This design was run with modified .lib files in place of the original ASAP7 PDK's. Gate delays, capacitances and power were changed (see the excerpt below), so these are not the results of the original ASAP7. The PDK's .lef, .gds and wire RC files are unchanged.

<file path="src/rtl/tri_color_pkg.sv">
// Shared encodings and helpers for the tri-colour LED mode controller.
//   - mode_e : display-mode codes stepped by the switch event
//   - col_e  : colour index used by the timed colour rotation
//   - led_pins / mode_next / col_next : small combinational helpers
package tri_color_pkg;

   localparam int unsigned MODE_W = 3;
   localparam int unsigned COL_W  = 2;
   localparam int unsigned LED_W  = 3;

   typedef enum logic [MODE_W-1:0] {
      MODE_OFF    = 3'd0,
      MODE_RED    = 3'd1,
      MODE_GREEN  = 3'd2,
      MODE_BLUE   = 3'd3,
      MODE_WHITE  = 3'd4,
      MODE_CYCLE  = 3'd5,
      MODE_BREATH = 3'd6
   } mode_e;

   typedef enum logic [COL_W-1:0] {
      COL_R = 2'd0,
      COL_G = 2'd1,
      COL_B = 2'd2
   } col_e;

   // Lit-mask {R,G,B} to pin levels for the board's LED polarity.
   function automatic logic [LED_W-1:0] led_pins(input logic [LED_W-1:0] lit,
                                                 input logic active_low);
      return active_low ? ~lit : lit;
   endfunction

   // Ring successor; any unnamed code falls back to OFF.
   function automatic mode_e mode_next(input mode_e m);
      case (m)
         MODE_OFF:    return MODE_RED;
         MODE_RED:    return MODE_GREEN;
         MODE_GREEN:  return MODE_BLUE;
         MODE_BLUE:   return MODE_WHITE;
         MODE_WHITE:  return MODE_CYCLE;
         MODE_CYCLE:  return MODE_BREATH;
         default:     return MODE_OFF;
      endcase
   endfunction

   function automatic col_e col_next(input col_e c);
      case (c)
         COL_R:   return COL_G;
         COL_G:   return COL_B;
         default: return COL_R;
      endcase
   endfunction

endpackage

</file>
<file path="src/rtl/tri_color_mode_ctrl_if.sv">
// Key-event / LED-pin bundle of the tri-colour mode controller.
//   fake_switch : one-cycle advance pulse (master -> slave)
//   mode        : current mode code (slave -> master)
//   LED_R/G/B   : LED pin levels (slave -> master)
interface tri_color_mode_ctrl_if;
   import tri_color_pkg::*;

   logic              fake_switch;
   logic [MODE_W-1:0] mode;
   logic              LED_R;
   logic              LED_G;
   logic              LED_B;

   modport master (output fake_switch, input mode, LED_R, LED_G, LED_B);
   modport slave  (input fake_switch, output mode, LED_R, LED_G, LED_B);
endinterface

</file>
<file path="src/rtl/pwm_gen.sv">
// Free-running PWM counter with duty compare.
//   Sys_CLK, Sys_RST : clock, synchronous active-high reset
//   clr              : hold counter at 0
//   duty             : on-time in counter ticks (0 = always off)
//   pwm_on           : high while counter < duty
module pwm_gen #(
   parameter int unsigned PWM_BITS = 8
) (
   input  logic                Sys_CLK,
   input  logic                Sys_RST,
   input  logic                clr,
   input  logic [PWM_BITS-1:0] duty,
   output logic                pwm_on
);

   logic [PWM_BITS-1:0] cnt_q;

   always_ff @(posedge Sys_CLK) begin
      if (Sys_RST || clr) begin
         cnt_q <= '0;
      end else begin
         cnt_q <= cnt_q + PWM_BITS'(1);
      end
   end

   // Compare against the registered count; the caller registers the result.
   assign pwm_on = (cnt_q < duty);

endmodule

</file>
<file path="src/rtl/tri_color_mode_ctrl.sv">
// Steps a tri-colour LED through OFF/RED/GREEN/BLUE/WHITE/CYCLE/BREATH on
// each key event and drives the pins, including timed colour rotation and
// a PWM breathing ramp.
//   Sys_CLK, Sys_RST : clock, synchronous active-high reset
//   bus (slave)      : fake_switch in; mode, LED_R/G/B out (all registered)
module tri_color_mode_ctrl
   import tri_color_pkg::*;
#(
   parameter int unsigned CYCLE_TICKS       = 50_000_000,
   parameter int unsigned BREATH_STEP_TICKS = 97_656,
   parameter int unsigned PWM_BITS          = 8,
   parameter int unsigned LED_ACTIVE_LOW    = 1
) (
   input  logic                 Sys_CLK,
   input  logic                 Sys_RST,
   tri_color_mode_ctrl_if.slave bus
);

   localparam int unsigned CYC_W = (CYCLE_TICKS > 1) ? $clog2(CYCLE_TICKS) : 1;
   localparam int unsigned BR_W  = (BREATH_STEP_TICKS > 1) ? $clog2(BREATH_STEP_TICKS) : 1;

   localparam logic [CYC_W-1:0]    CYC_LAST = CYC_W'(CYCLE_TICKS - 1);
   localparam logic [BR_W-1:0]     BR_LAST  = BR_W'(BREATH_STEP_TICKS - 1);
   localparam logic [PWM_BITS-1:0] DUTY_MAX = '1;
   localparam logic                ACT_LOW  = (LED_ACTIVE_LOW != 0);

   mode_e               mode_q;
   logic [CYC_W-1:0]    cyc_tmr_q;
   col_e                col_q;
   logic [BR_W-1:0]     br_tmr_q;
   logic [PWM_BITS-1:0] duty_q;
   logic                dir_up_q;
   logic [LED_W-1:0]    led_q;

   logic                pwm_on;
   logic                pwm_clr;
   logic [LED_W-1:0]    lit_c;

   // PWM counter only runs while settled in BREATH; a mode change reloads it.
   assign pwm_clr = bus.fake_switch || (mode_q != MODE_BREATH);

   pwm_gen #(.PWM_BITS(PWM_BITS)) u_pwm (
      .Sys_CLK (Sys_CLK),
      .Sys_RST (Sys_RST),
      .clr     (pwm_clr),
      .duty    (duty_q),
      .pwm_on  (pwm_on)
   );

   // Lit-mask {R,G,B} for the current mode.
   always_comb begin
      lit_c = 3'b000;
      case (mode_q)
         MODE_RED:    lit_c = 3'b100;
         MODE_GREEN:  lit_c = 3'b010;
         MODE_BLUE:   lit_c = 3'b001;
         MODE_WHITE:  lit_c = 3'b111;
         MODE_CYCLE: begin
            case (col_q)
               COL_R:   lit_c = 3'b100;
               COL_G:   lit_c = 3'b010;
               COL_B:   lit_c = 3'b001;
               default: lit_c = 3'b000;
            endcase
         end
         MODE_BREATH: lit_c = {LED_W{pwm_on}};
         default:     lit_c = 3'b000;
      endcase
   end

   // Mode register, colour-rotation timer, breathing ramp and pin register.
   always_ff @(posedge Sys_CLK) begin
      if (Sys_RST) begin
         mode_q    <= MODE_OFF;
         cyc_tmr_q <= '0;
         col_q     <= COL_R;
         br_tmr_q  <= '0;
         duty_q    <= '0;
         dir_up_q  <= 1'b1;
         led_q     <= led_pins(3'b000, ACT_LOW);
      end else begin
         // Pins follow mode by exactly one register stage.
         led_q <= led_pins(lit_c, ACT_LOW);

         if (bus.fake_switch) begin
            // Mode change beats any coincident timer wrap.
            mode_q    <= mode_next(mode_q);
            cyc_tmr_q <= '0;
            col_q     <= COL_R;
            br_tmr_q  <= '0;
            duty_q    <= '0;
            dir_up_q  <= 1'b1;
         end else begin
            if (mode_q == MODE_CYCLE) begin
               if (cyc_tmr_q == CYC_LAST) begin
                  cyc_tmr_q <= '0;
                  col_q     <= col_next(col_q);
               end else begin
                  cyc_tmr_q <= cyc_tmr_q + CYC_W'(1);
               end
            end else begin
               cyc_tmr_q <= '0;
               col_q     <= COL_R;
            end

            if (mode_q == MODE_BREATH) begin
               if (br_tmr_q == BR_LAST) begin
                  br_tmr_q <= '0;
                  // Direction flips on arrival at an extreme, so each
                  // extreme lasts one step and duty never wraps.
                  if (dir_up_q) begin
                     duty_q <= duty_q + PWM_BITS'(1);
                     if (duty_q == DUTY_MAX - PWM_BITS'(1)) begin
                        dir_up_q <= 1'b0;
                     end
                  end else begin
                     duty_q <= duty_q - PWM_BITS'(1);
                     if (duty_q == PWM_BITS'(1)) begin
                        dir_up_q <= 1'b1;
                     end
                  end
               end else begin
                  br_tmr_q <= br_tmr_q + BR_W'(1);
               end
            end else begin
               br_tmr_q <= '0;
               duty_q   <= '0;
               dir_up_q <= 1'b1;
            end
         end
      end
   end

   assign bus.mode  = MODE_W'(mode_q);
   assign bus.LED_R = led_q[2];
   assign bus.LED_G = led_q[1];
   assign bus.LED_B = led_q[0];

endmodule
</file>
<file path="src/flat_wrapper.sv">
// flat-port wrapper written by rule: the top's interface ports become plain ports
module tri_color_mode_ctrl_flat import tri_color_pkg::*;
#(
   parameter int unsigned CYCLE_TICKS       = 50_000_000,
   parameter int unsigned BREATH_STEP_TICKS = 97_656,
   parameter int unsigned PWM_BITS          = 8,
   parameter int unsigned LED_ACTIVE_LOW    = 1
)
  (Sys_CLK, Sys_RST, bus_fake_switch, bus_mode, bus_LED_R, bus_LED_G, bus_LED_B);
  tri_color_mode_ctrl_if bus_i ();
  input  logic Sys_CLK;
  input  logic Sys_RST;
  input wire logic [$bits(bus_i.fake_switch)-1:0] bus_fake_switch;
  output wire logic [$bits(bus_i.mode)-1:0] bus_mode;
  output wire logic [$bits(bus_i.LED_R)-1:0] bus_LED_R;
  output wire logic [$bits(bus_i.LED_G)-1:0] bus_LED_G;
  output wire logic [$bits(bus_i.LED_B)-1:0] bus_LED_B;
  assign bus_i.fake_switch = bus_fake_switch;
  assign bus_mode = bus_i.mode;
  assign bus_LED_R = bus_i.LED_R;
  assign bus_LED_G = bus_i.LED_G;
  assign bus_LED_B = bus_i.LED_B;
  tri_color_mode_ctrl #(.CYCLE_TICKS(CYCLE_TICKS), .BREATH_STEP_TICKS(BREATH_STEP_TICKS), .PWM_BITS(PWM_BITS), .LED_ACTIVE_LOW(LED_ACTIVE_LOW)) u_core (.Sys_CLK(Sys_CLK), .Sys_RST(Sys_RST), .bus(bus_i));
endmodule
</file>
<file path="config.mk">
export PLATFORM = asap7
export DESIGN_NAME = tri_color_mode_ctrl_flat
export DESIGN_NICKNAME = d
export VERILOG_FILES = /design/src/rtl/tri_color_pkg.sv /design/src/rtl/tri_color_mode_ctrl_if.sv /design/src/rtl/pwm_gen.sv /design/src/rtl/tri_color_mode_ctrl.sv /design/src/flat_wrapper.sv
export SDC_FILE = /design/constraint.sdc
export NUM_CORES = 1
export LEC_CHECK = 0
export ABC_AREA = 1
export BC_NLDM_LIB_FILES = /design/modified/asap7sc7p5t_AO_RVT_FF_nldm_211120.lib /design/modified/asap7sc7p5t_INVBUF_RVT_FF_nldm_220122.lib /design/modified/asap7sc7p5t_OA_RVT_FF_nldm_211120.lib /design/modified/asap7sc7p5t_SIMPLE_RVT_FF_nldm_211120.lib /design/modified/asap7sc7p5t_SEQ_RVT_FF_nldm_220123.lib
export BUFFER_PORTS_ARGS = -buffer_cell BUFx4_ASAP7_75t_R
export CAP_MARGIN = 40
export CORE_AREA = 2.5 2.5 13.5 13.7
export CORNER = BC
export CTS_CLUSTER_DIAMETER = 20
export CTS_CLUSTER_SIZE = 20
export DETAILED_ROUTE_END_ITERATION = 8
export DIE_AREA = 0 0 16 16.2
export PLACE_DENSITY = 0.73
export SETUP_SLACK_MARGIN = 20.0
export SYNTH_ARGS = -nofsm -noshare
export SYNTH_HDL_FRONTEND = slang
export SYNTH_SLANG_ARGS = --single-unit
</file>
<file path="constraint.sdc">
# times in ps, capacitances in fF
create_clock -name Sys_CLK -period 184 [get_ports Sys_CLK]
set_clock_uncertainty 5 [all_clocks]
set_input_delay 9.2 -clock Sys_CLK [delete_from_list [all_inputs] [get_ports Sys_CLK]]
set_output_delay 9.2 -clock Sys_CLK [all_outputs]
set_load 2 [all_outputs]
</file>
<file path="asap7_excerpts/config.mk">
# Some lines of asap7/config.mk
# A value set with ?= is a default, which the design's own settings replace.
export DONT_USE_CELLS          = *x1p*_ASAP7* *xp*_ASAP7*
export DONT_USE_CELLS          += SDF* ICG*
export IO_PLACER_H             ?= M4
export IO_PLACER_V             ?= M5
export MIN_ROUTING_LAYER       ?= M2
export MIN_CLK_ROUTING_LAYER   ?= M4
export MAX_ROUTING_LAYER       ?= M7
</file>
<file path="asap7_excerpts/tech.lef">
# Some lines of asap7/lef/asap7_tech_1x_201209.lef
LAYER M1
  TYPE ROUTING ;
  DIRECTION VERTICAL ;
  PITCH 0.036 ;
  WIDTH 0.018 ;
END M1
LAYER M2
  TYPE ROUTING ;
  DIRECTION HORIZONTAL ;
  WIDTH 0.018 ;
  PITCH 0.045 0.036 ;
END M2
LAYER M3
  TYPE ROUTING ;
  DIRECTION VERTICAL ;
  PITCH 0.036 ;
  WIDTH 0.018 ;
END M3
LAYER M4
  TYPE ROUTING ;
  DIRECTION HORIZONTAL ;
  PITCH 0.048 ;
  WIDTH 0.024 ;
END M4
LAYER M5
  TYPE ROUTING ;
  DIRECTION VERTICAL ;
  PITCH 0.048 ;
  WIDTH 0.024 ;
END M5
LAYER M6
  TYPE ROUTING ;
  DIRECTION HORIZONTAL ;
  PITCH 0.064 ;
  WIDTH 0.032 ;
END M6
LAYER M7
  TYPE ROUTING ;
  DIRECTION VERTICAL ;
  PITCH 0.064 ;
  WIDTH 0.032 ;
  TYPE ROUTING ;
  DIRECTION VERTICAL ;
END M7
# Some lines of asap7/lef/asap7sc7p5t_28_R_1x_220121a.lef
SITE asap7sc7p5t
  CLASS CORE ;
  SIZE 0.054 BY 0.270 ;
END asap7sc7p5t
</file>
<file path="asap7_excerpts/setRC.tcl">
# Some lines of asap7/setRC.tcl
# Resistance in kohm and capacitance in fF, per um of wire. Final timing uses extracted values instead.
set_layer_rc -layer M2 -resistance 4.62311E-02 -capacitance 1.84542E-01
set_layer_rc -layer M3 -resistance 3.63251E-02 -capacitance 1.53955E-01
set_layer_rc -layer M4 -resistance 2.03083E-02 -capacitance 1.89434E-01
set_layer_rc -layer M5 -resistance 1.93005E-02 -capacitance 1.71593E-01
set_layer_rc -layer M6 -resistance 1.18619E-02 -capacitance 1.76146E-01
set_layer_rc -layer M7 -resistance 1.25311E-02 -capacitance 1.47030E-01
set_wire_rc -signal -resistance 3.23151E-02 -capacitance 1.73323E-01
set_wire_rc -clock -resistance 5.13971E-02 -capacitance 1.44549E-01
</file>
<file path="asap7_excerpts/modified/cells.lib">
/* Modified .lib (not the original ASAP7 values) */
/* Excerpt of the modified library that the flow read. Cells: for some kinds of gate, the type with
   the most instances after synthesis (run 1). It also covers part of the worst setup path after
   layout (run 1). Some of that path's arcs have their delay table, with only the index points near
   the path's slews and loads. Of an arc's conditions, only those that set its delay on the path are
   kept. The other tables are samples, cut to their first index points. All files have the units and
   conditions of the first. Other cells, attributes and tables are omitted. */
/* /design/modified/asap7sc7p5t_AO_RVT_FF_nldm_211120.lib (modified) */
library (asap7sc7p5t_AO_RVT_FF_nldm_211120) {
  delay_model : table_lookup;
  capacitive_load_unit (1,ff);
  leakage_power_unit : "1pW";
  time_unit : "1ps";
  voltage_unit : "1V";
  nom_voltage : 0.77;
  lu_table_template (delay_template_7x7_x1) {
    variable_1 : input_net_transition;
    variable_2 : total_output_net_capacitance;
  }
  cell (AO21x1_ASAP7_75t_R) {
    area : 0.08748;
    leakage_power () {
      value : 68.0725;
    }
    pin (Y) {
      direction : output;
      function : "(A1 * A2) + (B)";
      timing () {
        related_pin : "A1";
        timing_sense : positive_unate;
        timing_type : combinational;
        cell_rise (delay_template_7x7_x1) {
          index_1 ("5, 10, 20");
          index_2 ("0.72, 1.44, 2.88");
          values ( \
            "14.2744, 16.9077, 21.6244", \
            "15.2908, 17.9284, 22.6388", \
            "16.9736, 19.6594, 24.42" \
          );
        }
      }
    }
    pin (A1) {
      direction : input;
      capacitance : 0.644808;
    }
    pin (A2) {
      direction : input;
      capacitance : 0.65954;
    }
    pin (B) {
      direction : input;
      capacitance : 0.659842;
    }
  }
}
/* /design/modified/asap7sc7p5t_INVBUF_RVT_FF_nldm_220122.lib (modified) */
library (asap7sc7p5t_INVBUF_RVT_FF_nldm_211120) {
  lu_table_template (delay_template_7x7_x1) {
    variable_1 : input_net_transition;
    variable_2 : total_output_net_capacitance;
  }
  power_lut_template (power_template_7x7_x1) {
    variable_1 : input_transition_time;
    variable_2 : total_output_net_capacitance;
  }
  cell (BUFx3_ASAP7_75t_R) {
    area : 0.08748;
    pin (Y) {
      direction : output;
      function : "A";
      timing () {
        related_pin : "A";
        timing_sense : positive_unate;
        timing_type : combinational;
        cell_rise (delay_template_7x7_x1) {
          index_1 ("20, 40, 80");
          index_2 ("5.76, 11.52, 23.04");
          values ( \
            "14.8879, 18.7307, 26.2405", \
            "17.5642, 21.4743, 28.9509", \
            "21.0743, 24.9994, 32.5208" \
          );
        }
      }
    }
    pin (A) {
      direction : input;
      capacitance : 0.728189;
    }
  }
  cell (BUFx6f_ASAP7_75t_R) {
    area : 0.1458;
    leakage_power () {
      value : 125.246;
    }
    pin (Y) {
      direction : output;
      function : "A";
    }
    pin (A) {
      direction : input;
      capacitance : 1.39982;
    }
  }
  cell (INVx1_ASAP7_75t_R) {
    area : 0.04374;
    leakage_power () {
      value : 14.025;
    }
    pin (Y) {
      direction : output;
      function : "!A";
      timing () {
        related_pin : "A";
        timing_sense : negative_unate;
        timing_type : combinational;
        cell_rise (delay_template_7x7_x1) {
          index_1 ("5, 10");
          index_2 ("0.72, 1.44");
          values ( \
            "4.32437, 5.96865", \
            "5.55498, 7.36882" \
          );
        }
      }
      internal_power () {
        related_pin : "A";
        rise_power (power_template_7x7_x1) {
          index_1 ("5, 10, 20");
          index_2 ("0.72, 1.44, 2.88");
          values ( \
            "0.117086, 0.120587, 0.123461", \
            "0.112733, 0.114841, 0.116974", \
            "0.114254, 0.115077, 0.115764" \
          );
        }
      }
    }
    pin (A) {
      direction : input;
      capacitance : 0.622182;
    }
  }
  cell (INVx3_ASAP7_75t_R) {
    area : 0.0729;
    pin (Y) {
      direction : output;
      function : "!A";
      timing () {
        related_pin : "A";
        timing_sense : negative_unate;
        timing_type : combinational;
        cell_rise (delay_template_7x7_x1) {
          index_1 ("10, 20, 40, 80");
          index_2 ("1.44, 2.88");
          values ( \
            "4.64002, 6.08488", \
            "6.06712, 7.9554", \
            "8.04061, 10.6352", \
            "10.8582, 14.2804" \
          );
        }
      }
    }
    pin (A) {
      direction : input;
      capacitance : 1.7831;
    }
  }
}
/* /design/modified/asap7sc7p5t_OA_RVT_FF_nldm_211120.lib (modified) */
library (asap7sc7p5t_OA_RVT_FF_nldm_211120) {
  lu_table_template (delay_template_7x7_x1) {
    variable_1 : input_net_transition;
    variable_2 : total_output_net_capacitance;
  }
  cell (OAI21x1_ASAP7_75t_R) {
    area : 0.11664;
    leakage_power () {
      value : 73.2597;
    }
    pin (Y) {
      direction : output;
      function : "(!A1 * !A2) + (!B)";
      timing () {
        related_pin : "B";
        timing_sense : negative_unate;
        timing_type : combinational;
        when : "(!A1 * A2)";
        cell_fall (delay_template_7x7_x1) {
          index_1 ("5, 10, 20");
          index_2 ("0.72, 1.44");
          values ( \
            "4.36222, 5.40459", \
            "5.29319, 6.36973", \
            "6.57556, 7.98245" \
          );
        }
      }
    }
    pin (A1) {
      direction : input;
      capacitance : 1.33835;
    }
    pin (A2) {
      direction : input;
      capacitance : 1.16523;
    }
    pin (B) {
      direction : input;
      capacitance : 1.4892;
    }
  }
}
/* /design/modified/asap7sc7p5t_SIMPLE_RVT_FF_nldm_211120.lib (modified) */
library (asap7sc7p5t_SIMPLE_RVT_FF_nldm_250407) {
  lu_table_template (delay_template_7x7) {
    variable_1 : input_net_transition;
    variable_2 : total_output_net_capacitance;
  }
  power_lut_template (power_template_7x7) {
    variable_1 : input_transition_time;
    variable_2 : total_output_net_capacitance;
  }
  cell (AND2x2_ASAP7_75t_R) {
    area : 0.08748;
    cell_leakage_power : 40.2114;
    leakage_power () {
      value : 40.2114;
    }
    pin (Y) {
      direction : output;
      function : "(A * B)";
    }
    pin (A) {
      direction : input;
      capacitance : 0.497664;
    }
    pin (B) {
      direction : input;
      capacitance : 0.50777;
    }
  }
  cell (AND3x1_ASAP7_75t_R) {
    area : 0.08748;
    pin (Y) {
      direction : output;
      function : "(A * B * C)";
      timing () {
        related_pin : "A";
        timing_sense : positive_unate;
        timing_type : combinational;
        cell_rise (delay_template_7x7) {
          index_1 ("5, 10");
          index_2 ("5.76, 11.52, 23.04");
          values ( \
            "19.2723, 28.728, 47.4588", \
            "20.0593, 29.5216, 48.2537" \
          );
        }
      }
    }
    pin (A) {
      direction : input;
      capacitance : 0.574923;
    }
    pin (B) {
      direction : input;
      capacitance : 0.538953;
    }
    pin (C) {
      direction : input;
      capacitance : 0.567967;
    }
  }
  cell (MAJx2_ASAP7_75t_R) {
    area : 0.13122;
    cell_leakage_power : 63.5438;
    leakage_power () {
      value : 63.5438;
    }
    pin (Y) {
      direction : output;
      function : "(A * B) + (A * C) + (B * C)";
      timing () {
        related_pin : "A";
        timing_sense : positive_unate;
        timing_type : combinational;
        cell_rise (delay_template_7x7) {
          index_1 ("5, 10");
          index_2 ("1.44, 2.88");
          values ( \
            "12.8943, 14.8892", \
            "14.0149, 16.0068" \
          );
        }
      }
    }
    pin (A) {
      direction : input;
      capacitance : 0.811909;
    }
    pin (B) {
      direction : input;
      capacitance : 1.53836;
    }
    pin (C) {
      direction : input;
      capacitance : 1.32478;
    }
  }
  cell (NAND2x1_ASAP7_75t_R) {
    area : 0.08748;
    cell_leakage_power : 39.4323;
    leakage_power () {
      value : 39.4323;
    }
    pin (Y) {
      direction : output;
      function : "(!A) + (!B)";
      timing () {
        related_pin : "A";
        timing_sense : negative_unate;
        timing_type : combinational;
        cell_rise (delay_template_7x7) {
          index_1 ("5, 10");
          index_2 ("0.72, 1.44, 2.88");
          values ( \
            "4.73051, 5.95189, 8.32607", \
            "5.73033, 6.959, 9.34935" \
          );
        }
      }
      internal_power () {
        related_pin : "B";
        rise_power (power_template_7x7) {
          index_1 ("5, 10");
          index_2 ("0.72, 1.44, 2.88");
          values ( \
            "0.251222, 0.274667, 0.296119", \
            "0.22913, 0.24947, 0.27313" \
          );
        }
      }
    }
    pin (A) {
      direction : input;
      capacitance : 0.949502;
    }
    pin (B) {
      direction : input;
      capacitance : 0.950884;
    }
  }
  cell (NOR2x1_ASAP7_75t_R) {
    area : 0.08748;
    cell_leakage_power : 20.6428;
    leakage_power () {
      value : 20.6428;
    }
    pin (Y) {
      direction : output;
      function : "(!A * !B)";
      timing () {
        related_pin : "A";
        timing_sense : negative_unate;
        timing_type : combinational;
        cell_rise (delay_template_7x7) {
          index_1 ("5, 10, 20");
          index_2 ("0.72, 1.44, 2.88");
          values ( \
            "7.34494, 9.38989, 13.3896", \
            "8.66425, 10.7745, 14.7941", \
            "10.3639, 12.8799, 17.3464" \
          );
        }
      }
    }
    pin (A) {
      direction : input;
      capacitance : 1.37269;
    }
    pin (B) {
      direction : input;
      capacitance : 1.39128;
    }
  }
  cell (OR3x1_ASAP7_75t_R) {
    area : 0.08748;
    cell_leakage_power : 33.4911;
    leakage_power () {
      value : 33.4911;
    }
    pin (Y) {
      direction : output;
      function : "(A) + (B) + (C)";
      timing () {
        related_pin : "A";
        timing_sense : positive_unate;
        timing_type : combinational;
        cell_rise (delay_template_7x7) {
          index_1 ("5, 10");
          index_2 ("0.72, 1.44");
          values ( \
            "6.89002, 8.32561", \
            "7.86062, 9.29803" \
          );
        }
      }
    }
    pin (A) {
      direction : input;
      capacitance : 0.705991;
    }
    pin (B) {
      direction : input;
      capacitance : 0.662242;
    }
    pin (C) {
      direction : input;
      capacitance : 0.697969;
    }
  }
  cell (XOR2x2_ASAP7_75t_R) {
    area : 0.16038;
    cell_leakage_power : 67.8196;
    leakage_power () {
      value : 67.8196;
    }
    pin (Y) {
      direction : output;
      function : "(A * !B) + (!A * B)";
      timing () {
        related_pin : "A";
        timing_sense : non_unate;
        timing_type : combinational;
        cell_rise (delay_template_7x7) {
          index_1 ("5, 10");
          index_2 ("1.44, 2.88");
          values ( \
            "14.0825, 15.6586", \
            "14.9771, 16.5557" \
          );
        }
      }
    }
    pin (A) {
      direction : input;
      capacitance : 1.13524;
    }
    pin (B) {
      direction : input;
      capacitance : 1.23318;
    }
  }
}
/* /design/modified/asap7sc7p5t_SEQ_RVT_FF_nldm_220123.lib (modified) */
library (asap7sc7p5t_SEQ_RVT_FF_nldm_220123) {
  lu_table_template (delay_template_7x7) {
    variable_1 : input_net_transition;
    variable_2 : total_output_net_capacitance;
  }
  power_lut_template (passive_power_template_7x1) {
    variable_1 : input_transition_time;
  }
  cell (DFFHQNx1_ASAP7_75t_R) {
    area : 0.2916;
    leakage_power () {
      value : 90.4188;
    }
    pin (QN) {
      direction : output;
      function : "IQN";
      timing () {
        related_pin : "CLK";
        timing_sense : non_unate;
        timing_type : rising_edge;
        cell_fall (delay_template_7x7) {
          index_1 ("10, 20");
          index_2 ("2.88, 5.76, 11.52");
          values ( \
            "28.0117, 33.7701, 43.366", \
            "29.7732, 35.5334, 45.149" \
          );
        }
      }
    }
    pin (CLK) {
      direction : input;
      capacitance : 0.443708;
      internal_power () {
        when : "(!D * !QN)";
        fall_power (passive_power_template_7x1) {
          index_1 ("5, 10");
          values ( \
            "0.656944, 0.651641" \
          );
        }
      }
    }
    pin (D) {
      direction : input;
      capacitance : 0.528147;
    }
    ff (IQN,IQNN) {
      clocked_on : "CLK";
      next_state : "!D";
    }
  }
}
</file>
(results with the modified .lib)
======== Cells and area after synthesis (run 1), for the excerpt's cell types ========
instances and area
  cell type         count  area (µm²)
  INVx1             111    4.855
  DFFHQNx1          68     19.829
  NAND2x1           58     5.074
  AND2x2            52     4.549
  AND3x1            38     3.324
  XOR2x2            23     3.689
  OAI21x1           18     2.100
  AO21x1            16     1.400
  OR3x1             13     1.137
  BUFx6f            4      0.583
  MAJx2             4      0.525
  INVx3             3      0.219
  NOR2x1            2      0.175
  BUFx3             1      0.087
  other types (19)  89     10.993
  total             500    58.539

======== Worst setup path after layout (run 1), arc by arc ========
Loads are pin plus wire capacitance. Wire resistance can move a delay away from a plain table lookup.
launch
  path type ............................... register to register
  clock arrival at the launching flip-flop .. 33.7 ps
arcs
  cell type  pins       edge in and out  input wire delay (ps)  slew at the input (ps)  fanout  load capacitance (fF)  cell delay (ps)
  DFFHQNx1   CLK to QN  rise to fall     0.0                    12.6                    8       7.96                   37.5
  INVx3      A to Y     fall to rise     0.6                    33.3                    2       1.37                   7.2
  AND3x1     B to Y     rise to rise     0.1                    8.4                     2       1.28                   12.0
  AND3x1     A to Y     rise to rise     0.1                    7.8                     8       10.54                  25.9
  BUFx3      A to Y     rise to rise     1.4                    44.4                    10      8.14                   19.1
  OA21x2     B to Y     rise to rise     0.7                    15.6                    1       1.56                   12.4
  OAI21x1    B to Y     rise to fall     0.1                    6.2                     1       0.75                   4.6
  INVx1      A to Y     fall to rise     0.1                    6.3                     1       0.72                   4.6
at the end point
  arrival time ............................ 160.4 ps
  required time ........................... 207.5 ps
  slack ................................... 47.1 ps

(results with the modified .lib)
==> impl_results.md, run 1 <==
* Rel. slew slack at 84.7%
* Worst Path Required at 208 ps
* Clock Sinks at between 60 and 70
* Leakage at 22.3 nW
* Pre-antenna DRT Iters at 4
* Yosys reg bits at approximately 70
* CTS max path bufs at 2
* Fraction of registers with async set/reset at 0%
* Largest net degree at the start of global routing at 20
* FF-to-FF End: u_core.u_pwm.cnt_q[4]$_SDFF_PP0_
* Post-route antenna net violation count at 0
* Worst Setup Path Type: flip-flop to flip-flop
* Internal power at 0.000744 W
* Hold worst-path end: u_core.led_q[2]$_SDFF_PP1_
* Worst R2R Start: u_core.bus.mode[1]$_SDFFE_PP0P_
* Cells after Synth at 500
* Die Y at 16.2 um
* Power Density at 15400 nW/um^2
* Final Cycle Share at 74.4%
* Layout cell share with drive strength beyond 1 at 29.8%
* Clock latency on the worst-skew pair at ~34 ps
* I/O pin cnt at 9
* Ant diodes at 0
* First-pass GRT wire length at around 1400 um
* Fin. Hold Viols at 0
* Post-synth cell types at 33
* CORE AREA at 118 sq um
* Clock transition at path regs at 13 ps
* Setup_tns at 0 ps
* GP Congestion at 0.526
* Unrepaired setup endpoints after global routing: false
* DRT iter0 DRCs at 47
* Register area share after synthesis at 33.9%
* Die X at roughly 16 um
* Post-layout util at between 50% and 60%
* Synth top area share at approximately 34%
* CTS tree: done
* Area Overhead vs Synth at 7.50%
* CTS-repair resized insts at 0
* PortBufs at 8
* Reg2reg setup slack at 47 ps
* # nets final at 518
* Worst Path Max Fanout at 10
* Die area at around 260 sq um
* CTS H-tree lvls at 3
* Worst-path cell chain: INVx3, AND3x1, AND3x1, BUFx3, OA21x2, OAI21x1, INVx1
* Min cycle time layout at 137 ps
* Hpwl dp at 615 um
* Switch Pwr at 0.000228 W
* Placement Rows at 40
* Hold Startpoint: Sys_RST
* Number of global-route vias before repair at 3414
* Run status: complete, no violations
* Filler cell count at 585
* Max Transition Viols Final at 0
* Worst-Margin Slew at 49.0 ps
* Num CTS Buffers at 9
* Syn Std Cell Area at 58.5 sq um
* Highest clock rate at ~7300 MHz
* DRC viols at 0
* Top cells by count, synth: INVx1, DFFHQNx1, NAND2x1
* MaxCap Viol Count at 0
* CP most frequent cell: AND3x1
* Ys flop type: DFFHQNx1
* Top cells by area, synth: DFFHQNx1, NAND2x1, INVx1
* # setup viols final at 0
* Critical Path AT at 160 ps
* Count leader, synth: INVx1
* Final wirelength at 811 um
* Initial Utilization at between 40% and 50%
* Post-synthesis net count at 503
* Crit-path max cell delay at 38 ps
* Via count at 3601
* Avg Cell Area, Syn at between 0.1 and 0.15 sq um
* Clk Tree Root Cell: BUFx4
* Area leader, netlist: DFFHQNx1
* Detail-routed via count per cell at 6.00
* Seq pwr share at 52.6%
* Sw Ratio at a little under a quarter
* R2R cell count at 7
* VDD IR-drop max at 8.17 mV
* Grt total ovfl at 0
* CP Capture Type: flip-flop
* CP max-delay cell: DFFHQNx1
* Routed WL per cell at approximately 1.4 um
* Cells on Worst Hold Path at 5
* Worst setup SP type: flip-flop
* Comb power frac at 3.9%
* Hold/Removal Path Class: primary input to flip-flop
* Total Routing Usage GR at just under 4%
* Clock power frac at 43.5%
* YS warnings at 1
-- timing repair --
action	in CTS	in global routing
setup buffers	0	0
hold buffers	3	0
endpoints found under the hold margin	6	0
-- registers in the layout, indices dropped and copies added (netlist names) --
signal / count
u_core.bus.mode: 3
u_core.duty_q: 8
u_core.led_q: 3
u_core.dir_up_q: 1
u_core.u_pwm.cnt_q: 8
u_core.col_q: 2
u_core.br_tmr_q: 17
u_core.cyc_tmr_q: 26
-- area by class of cell --
type	instances	area (sq um)	area share, %
Timing Repair Buffer	12	1.12	1.78
Clock inverter	5	0.437	0.695
Inverter	126	5.85	9.29
Tap cell	80	2.33	3.71
Sequential cell	68	19.8	31.5
Multi-Input combinational cell	298	32.0	50.8
Clock buffer	11	1.39	2.20
-- placed cells by master, fill, tap and decap left out, types with 10 or more instances in the layout --
master    instances
AND2x2           52
AND3x1           38
AND4x1           12
AO21x1           16
BUFx4            17
DFFHQNx1         68
INVx1           111
INVx2            10
NAND2x1          58
NAND3x1          22
OA21x2           10
OAI21x1          18
OR3x1            13
XOR2x2           23
-- per-layer routing --
layer	global-route usage, %	share of wire, %	wire length, um
M7	0	0	0
M6	0	0	0
M5	1.05	1.6	13
M4	1.29	4.9	40
M3	7.80	47	380
M2	8.99	46	377
-- metrics by stage --
step	worst slack (ps)	total power (W)	area [sq um]	instances	hold WS, ps
floorplan	54.6	0.000554	58.5	500	7.13
global placement	48.3	0.000564	60.9	581	21.9
detailed placement	46.4	0.000564	60.9	581	21.7
CTS	47.5	0.000980	62.9	600	2.92
global route	41.4	0.000998	62.9	600	3.42
finish	47.1	0.000972	62.9	600	3.59
-- cells by family (layout without fill, tap and decap cells) --
kind of cell,count (synthesis),in the layout,share of synthesized area [%]
buffers and inverters,134,154,11.5
AO/OA/AOI/OAI,48,48,8.59
AND/OR/NAND/NOR,219,219,37.7
XOR/XNOR,27,27,7.40
adder cells (fa/ha/maj),4,4,0.897
flip-flops,68,68,33.9
-- power groups by stage --
stage	combinational [W]	clock, W	sequential, W
floorplan	0.0000290	0	0.000525
global placement	0.0000365	0	0.000527
detailed placement	0.0000365	0	0.000527
CTS	0.0000382	0.000430	0.000511
global route	0.0000400	0.000447	0.000511
finish	0.0000377	0.000423	0.000511
-- critical path, delay by kind of cell, from the launching register on --
| kind | cells | cell delay (ps) |
|---|---|---|
| buffers and inverters | 3 | 31 |
| and+or+nand+nor | 2 | 38 |
| DFF | 1 | 38 |
| AOI/OAI and AO/OA | 2 | 17 |
-- how the worst max path moves through the flow --
| stage | startpoint | to | slack (ps) | cells past startpoint |
|---|---|---|---|---|
| 2_1_floorplan | u_core.cyc_tmr_q[12]$_SDFF_PP0_ | u_core.cyc_tmr_q[23]$_SDFF_PP0_ | 55 | 7 |
| 3_3_place_gp | u_core.bus.mode[1]$_SDFFE_PP0P_ | u_core.u_pwm.cnt_q[4]$_SDFF_PP0_ | 48 | 7 |
| 3_5_place_dp | u_core.bus.mode[1]$_SDFFE_PP0P_ | u_core.u_pwm.cnt_q[4]$_SDFF_PP0_ | 46 | 7 |
| 4_1_cts | u_core.bus.mode[1]$_SDFFE_PP0P_ | u_core.u_pwm.cnt_q[4]$_SDFF_PP0_ | 47 | 7 |
| 5_1_grt | u_core.bus.mode[1]$_SDFFE_PP0P_ | u_core.u_pwm.cnt_q[4]$_SDFF_PP0_ | 41 | 7 |
| 6_report | u_core.bus.mode[1]$_SDFFE_PP0P_ | u_core.u_pwm.cnt_q[4]$_SDFF_PP0_ | 47 | 7 |
(Power assumes the default switching activity.)
==> run 2: changes to the inputs <==
--- a/config.mk
+++ b/config.mk
@@ -5,17 +5,17 @@
 export SDC_FILE = /design/constraint.sdc
 export NUM_CORES = 1
 export LEC_CHECK = 0
-export ABC_AREA = 1
+export ABC_AREA = 0
 export BC_NLDM_LIB_FILES = /design/modified/asap7sc7p5t_AO_RVT_FF_nldm_211120.lib /design/modified/asap7sc7p5t_INVBUF_RVT_FF_nldm_220122.lib /design/modified/asap7sc7p5t_OA_RVT_FF_nldm_211120.lib /design/modified/asap7sc7p5t_SIMPLE_RVT_FF_nldm_211120.lib /design/modified/asap7sc7p5t_SEQ_RVT_FF_nldm_220123.lib
 export BUFFER_PORTS_ARGS = -buffer_cell BUFx4_ASAP7_75t_R
 export CAP_MARGIN = 40
-export CORE_AREA = 2.5 2.5 13.5 13.7
+export CORE_AREA = 2.5 2.5 12.4 12.6
 export CORNER = BC
 export CTS_CLUSTER_DIAMETER = 20
 export CTS_CLUSTER_SIZE = 20
 export DETAILED_ROUTE_END_ITERATION = 8
-export DIE_AREA = 0 0 16 16.2
-export PLACE_DENSITY = 0.73
+export DIE_AREA = 0 0 14.9 15.1
+export PLACE_DENSITY = 0.76
 export SETUP_SLACK_MARGIN = 20.0
 export SYNTH_ARGS = -nofsm -noshare
 export SYNTH_HDL_FRONTEND = slang
==> constraint.sdc (replaced) <==
# times in ps, capacitances in fF
create_clock -name Sys_CLK -period 120 [get_ports Sys_CLK]
set_clock_uncertainty 5 [all_clocks]
set_input_delay 6 -clock Sys_CLK [delete_from_list [all_inputs] [get_ports Sys_CLK]]
set_output_delay 6 -clock Sys_CLK [all_outputs]
set_load 2 [all_outputs]
(results with the modified .lib)
==> run 2 against run 1 <==
Against the previous run:
- clock power up 24%
- die area decreased by 13%
- flip-flop and latch count unchanged
- the run now ends with negative setup slack unresolved
- design area grew 2.8%
- area after synthesis decreased by 19%
- combinational power is 50% higher
- synthesized cell count shrank 28%
- largest power group unchanged
==> impl_results.md, run 2 <==
* Run status: finished, violations left
* Failing checks: negative setup slack
* Worst R2R Start: u_core.u_pwm.cnt_q[2]$_SDFF_PP0_
* Fraction of registers with async set/reset at 0%
* Final Cycle Share at 130%
* Number of global-route vias before repair at 3367
* Final wirelength at 881 um
* Num CTS Buffers at 9
* First-pass GRT wire length at ~1400 um
* Setup_tns at -994 ps
* Ant diodes at 0
* Largest net degree at the start of global routing at 12
* Post-layout util at approximately two thirds
* Worst-Margin Slew at 29.1 ps
* CTS H-tree lvls at 3
* CTS max path bufs at 2
* Clock latency on the worst-skew pair at 33 ps
* Min Hold Slack at 6.67 ps
* YS warnings at 1
* Avg Cell Area, Syn at 0.132 sq um
* Die X at around 15 um
* Via count at 3564
* Reg2reg setup slack at -35 ps
* Top cells by area, synth: DFFHQNx1, AND3x1, NAND2x1
* Regs by FF count: u_core.cyc_tmr_q (26), u_core.br_tmr_q (17)
* CP most frequent cell: AO21x1
* Worst setup SP type: flip-flop
* CP max-delay cell: AO222x2
* Clock Sinks at 68
* Power after layout at 0.00136 W
* Yosys reg bits at 68
* Worst Path Required at 146 ps
* PortBufs at 8
* DRC viols at 0
* R2R cell count at 6
* CTS tree: done
* Post-route antenna net violation count at 0
* Power Density at 21000 nW/um^2
* Max Transition Viols Final at 0
* Grt total ovfl at 0
* Hold Startpoint: bus_fake_switch
* Pre-antenna DRT Iters at 4
* Ys flop type: DFFHQNx1
* Most frequent cells in the layout: BUFx3, DFFHQNx1, AND3x1
* Final WS setup at -35.4 ps
* Worst Setup Path Type: flip-flop to flip-flop
* Placement Rows at 36
* Clk Tree Root Cell: BUFx2
* Biggest register: u_core.cyc_tmr_q
* DRT iter0 DRCs at 75
* CP Capture Type: flip-flop
* Post-synth cell types at 38
* Fin. Hold Viols at 0
* Post-Layout Inst Area at 64.7 sq um
* Worst Path Max Fanout at 4
* Layout cell share with drive strength beyond 1 at 49.9%
* DP Area at 58.3 sq um
* # nets final at 499
* Detail-routed via count per cell at 6.22
* MaxCap Viol Count at 0
* Routed WL per cell at 1.54 um
* Most common cell after layout, fill and taps aside: BUFx3
* FF-to-FF End: u_core.led_q[2]$_SDFF_PP1_
* Initial Utilization at 49.7%
* Synth top area share at 41.7%
* GP Congestion at 0.528
* Area leader, netlist: DFFHQNx1
* Top cells by count, synth: DFFHQNx1, AND3x1, INVx1
* Total Routing Usage GR at 4.50%
* Critical Path AT at 181 ps
* Crit-path max cell delay at 33 ps
* Cells after Synth at 361
* Highest clock rate at 6430 MHz
* # setup viols final at 56
* Hold worst-path end: u_core.bus.mode[2]$_SDFFE_PP0P_
* Worst-path cell chain: INVx2, AO22x1, OR3x1, AO222x2, AO21x1, AO21x1
* Post-synthesis net count at ~360
* Rel. slew slack at 90.9%
* Leakage at 28.3 nW
* VDD IR-drop max at 7.40 mV
* Hold/Removal Path Class: primary input to flip-flop
* Count leader, synth: DFFHQNx1
* CORE AREA at 95.5 sq um
* Syn Std Cell Area at 47.5 sq um
* Hpwl dp at ~580 um
* Cells on Worst Hold Path at 4
* CP bufs+invs at 1
* Largest register FFs at 26
* Area Overhead vs Synth at 36.1%
* Unrepaired setup endpoints after global routing: true
* Filler cell count at 421
* Clock transition at path regs at 18 ps
* Register area share after synthesis at about two fifths
* Die Y at 15.1 um
* I/O pin cnt at 9
* Min cycle time layout at between 150 and 200 ps
* Critical path's top delay family: compound AO/OA/AOI/OAI gates
* Die area at 225 sq um
run 2: cell types whose count changed after synthesis, moves of 6 or more:
cell     before  now
INVx1       111   35
NAND2x1      58   25
AND2x2       52   20
NAND3x1      22    2
XOR2x2       23    8
BUFx2         3   14
INVx2        10    0
AND3x1       38   47
OR3x1        13   21
XNOR2x2       4   12
NOR2x1        2    9
OAI21x1      18   11
OR4x1         5   12
AOI21x1       0    6
run 2: repair_timing:
item	in CTS	in global routing
endpoints found under the hold margin	6	0
pin swaps	35	27
setup buffers	12	17
gates resized for setup	38	17
endpoints found under the setup margin	67	69
cloned	3	0
hold buffers	6	0
run 2: worst register-to-register path: stages, from the launching register on:
cell and delay [ps]:
DFFHQNx1 28, INVx2 7, AO22x1 22, OR3x1 14
AO222x2 34, AO21x1 24, AO21x1 20
run 2: where the power goes:
group / internal [W] / leakage, nW / total [W] / switching (W)
Sequential: 0.000770 / 6.69 / 0.000773 / 0.00000276
Clock: 0.000247 / 0.481 / 0.000526 / 0.000280
Combinational: 0.0000317 / 21.2 / 0.0000566 / 0.0000249
run 2: cell type report:
class / instances / area (sq um) / share of cell area, %
Inverter: 35 / 1.82 / 2.82
Tap cell: 72 / 2.10 / 3.25
Multi-Input combinational cell: 241 / 25.7 / 39.8
Clock inverter: 3 / 0.219 / 0.338
Clock buffer: 13 / 1.22 / 1.89
Sequential cell: 68 / 19.9 / 30.7
Timing Repair Buffer: 141 / 13.7 / 21.2
run 2: worst max path at each step:
| stage | from | endpoint | slack, ps | cells past startpoint |
|---|---|---|---|---|
| 4_1_cts | u_core.u_pwm.cnt_q[2]$_SDFF_PP0_ | u_core.led_q[0]$_SDFF_PP1_ | -35 | 6 |
| 3_3_place_gp | u_core.u_pwm.cnt_q[2]$_SDFF_PP0_ | u_core.led_q[0]$_SDFF_PP1_ | -34 | 6 |
| 6_report | u_core.u_pwm.cnt_q[2]$_SDFF_PP0_ | u_core.led_q[2]$_SDFF_PP1_ | -35 | 6 |
| 3_5_place_dp | u_core.u_pwm.cnt_q[2]$_SDFF_PP0_ | u_core.led_q[0]$_SDFF_PP1_ | -37 | 6 |
| 2_1_floorplan | u_core.cyc_tmr_q[1]$_SDFF_PP0_ | u_core.cyc_tmr_q[14]$_SDFF_PP0_ | -43 | 7 |
| 5_1_grt | u_core.u_pwm.cnt_q[2]$_SDFF_PP0_ | u_core.led_q[1]$_SDFF_PP1_ | -38 | 6 |
run 2: routing by layer:
metal  wire [um]  part of all wire (%)  vias to the layer above  track usage [%]
M1             -                     -                     1507                -
M3           464                    53                      131             9.64
M6             0                     0                        0                0
M7             0                     0                        -                0
M5            16                   1.8                        0             1.25
M2           348                    40                     1906             9.29
M4            52                   5.9                       20             1.46
run 2: kinds of logic (layout without fill, tap and decap cells):
kind of cell	count (synthesis)	count (layout)	synth area share (%)
AND/OR/NAND/NOR	168	169	33.0
AO/OA/AOI/OAI	51	51	11.9
buffers and inverters	53	192	6.29
XOR/XNOR	20	20	6.75
flip-flops	68	68	41.7
adder cells (fa/ha/maj)	1	1	0.276
run 2: stage by stage:
| stage | cells | setup WS (ps) |
|---|---|---|
| 2_1_floorplan | 361 | -42.9 |
| 3_3_place_gp | 519 | -34.0 |
| 3_5_place_dp | 519 | -37.0 |
| 4_1_cts | 556 | -34.9 |
| 5_1_grt | 573 | -37.5 |
| 6_report | 573 | -35.4 |
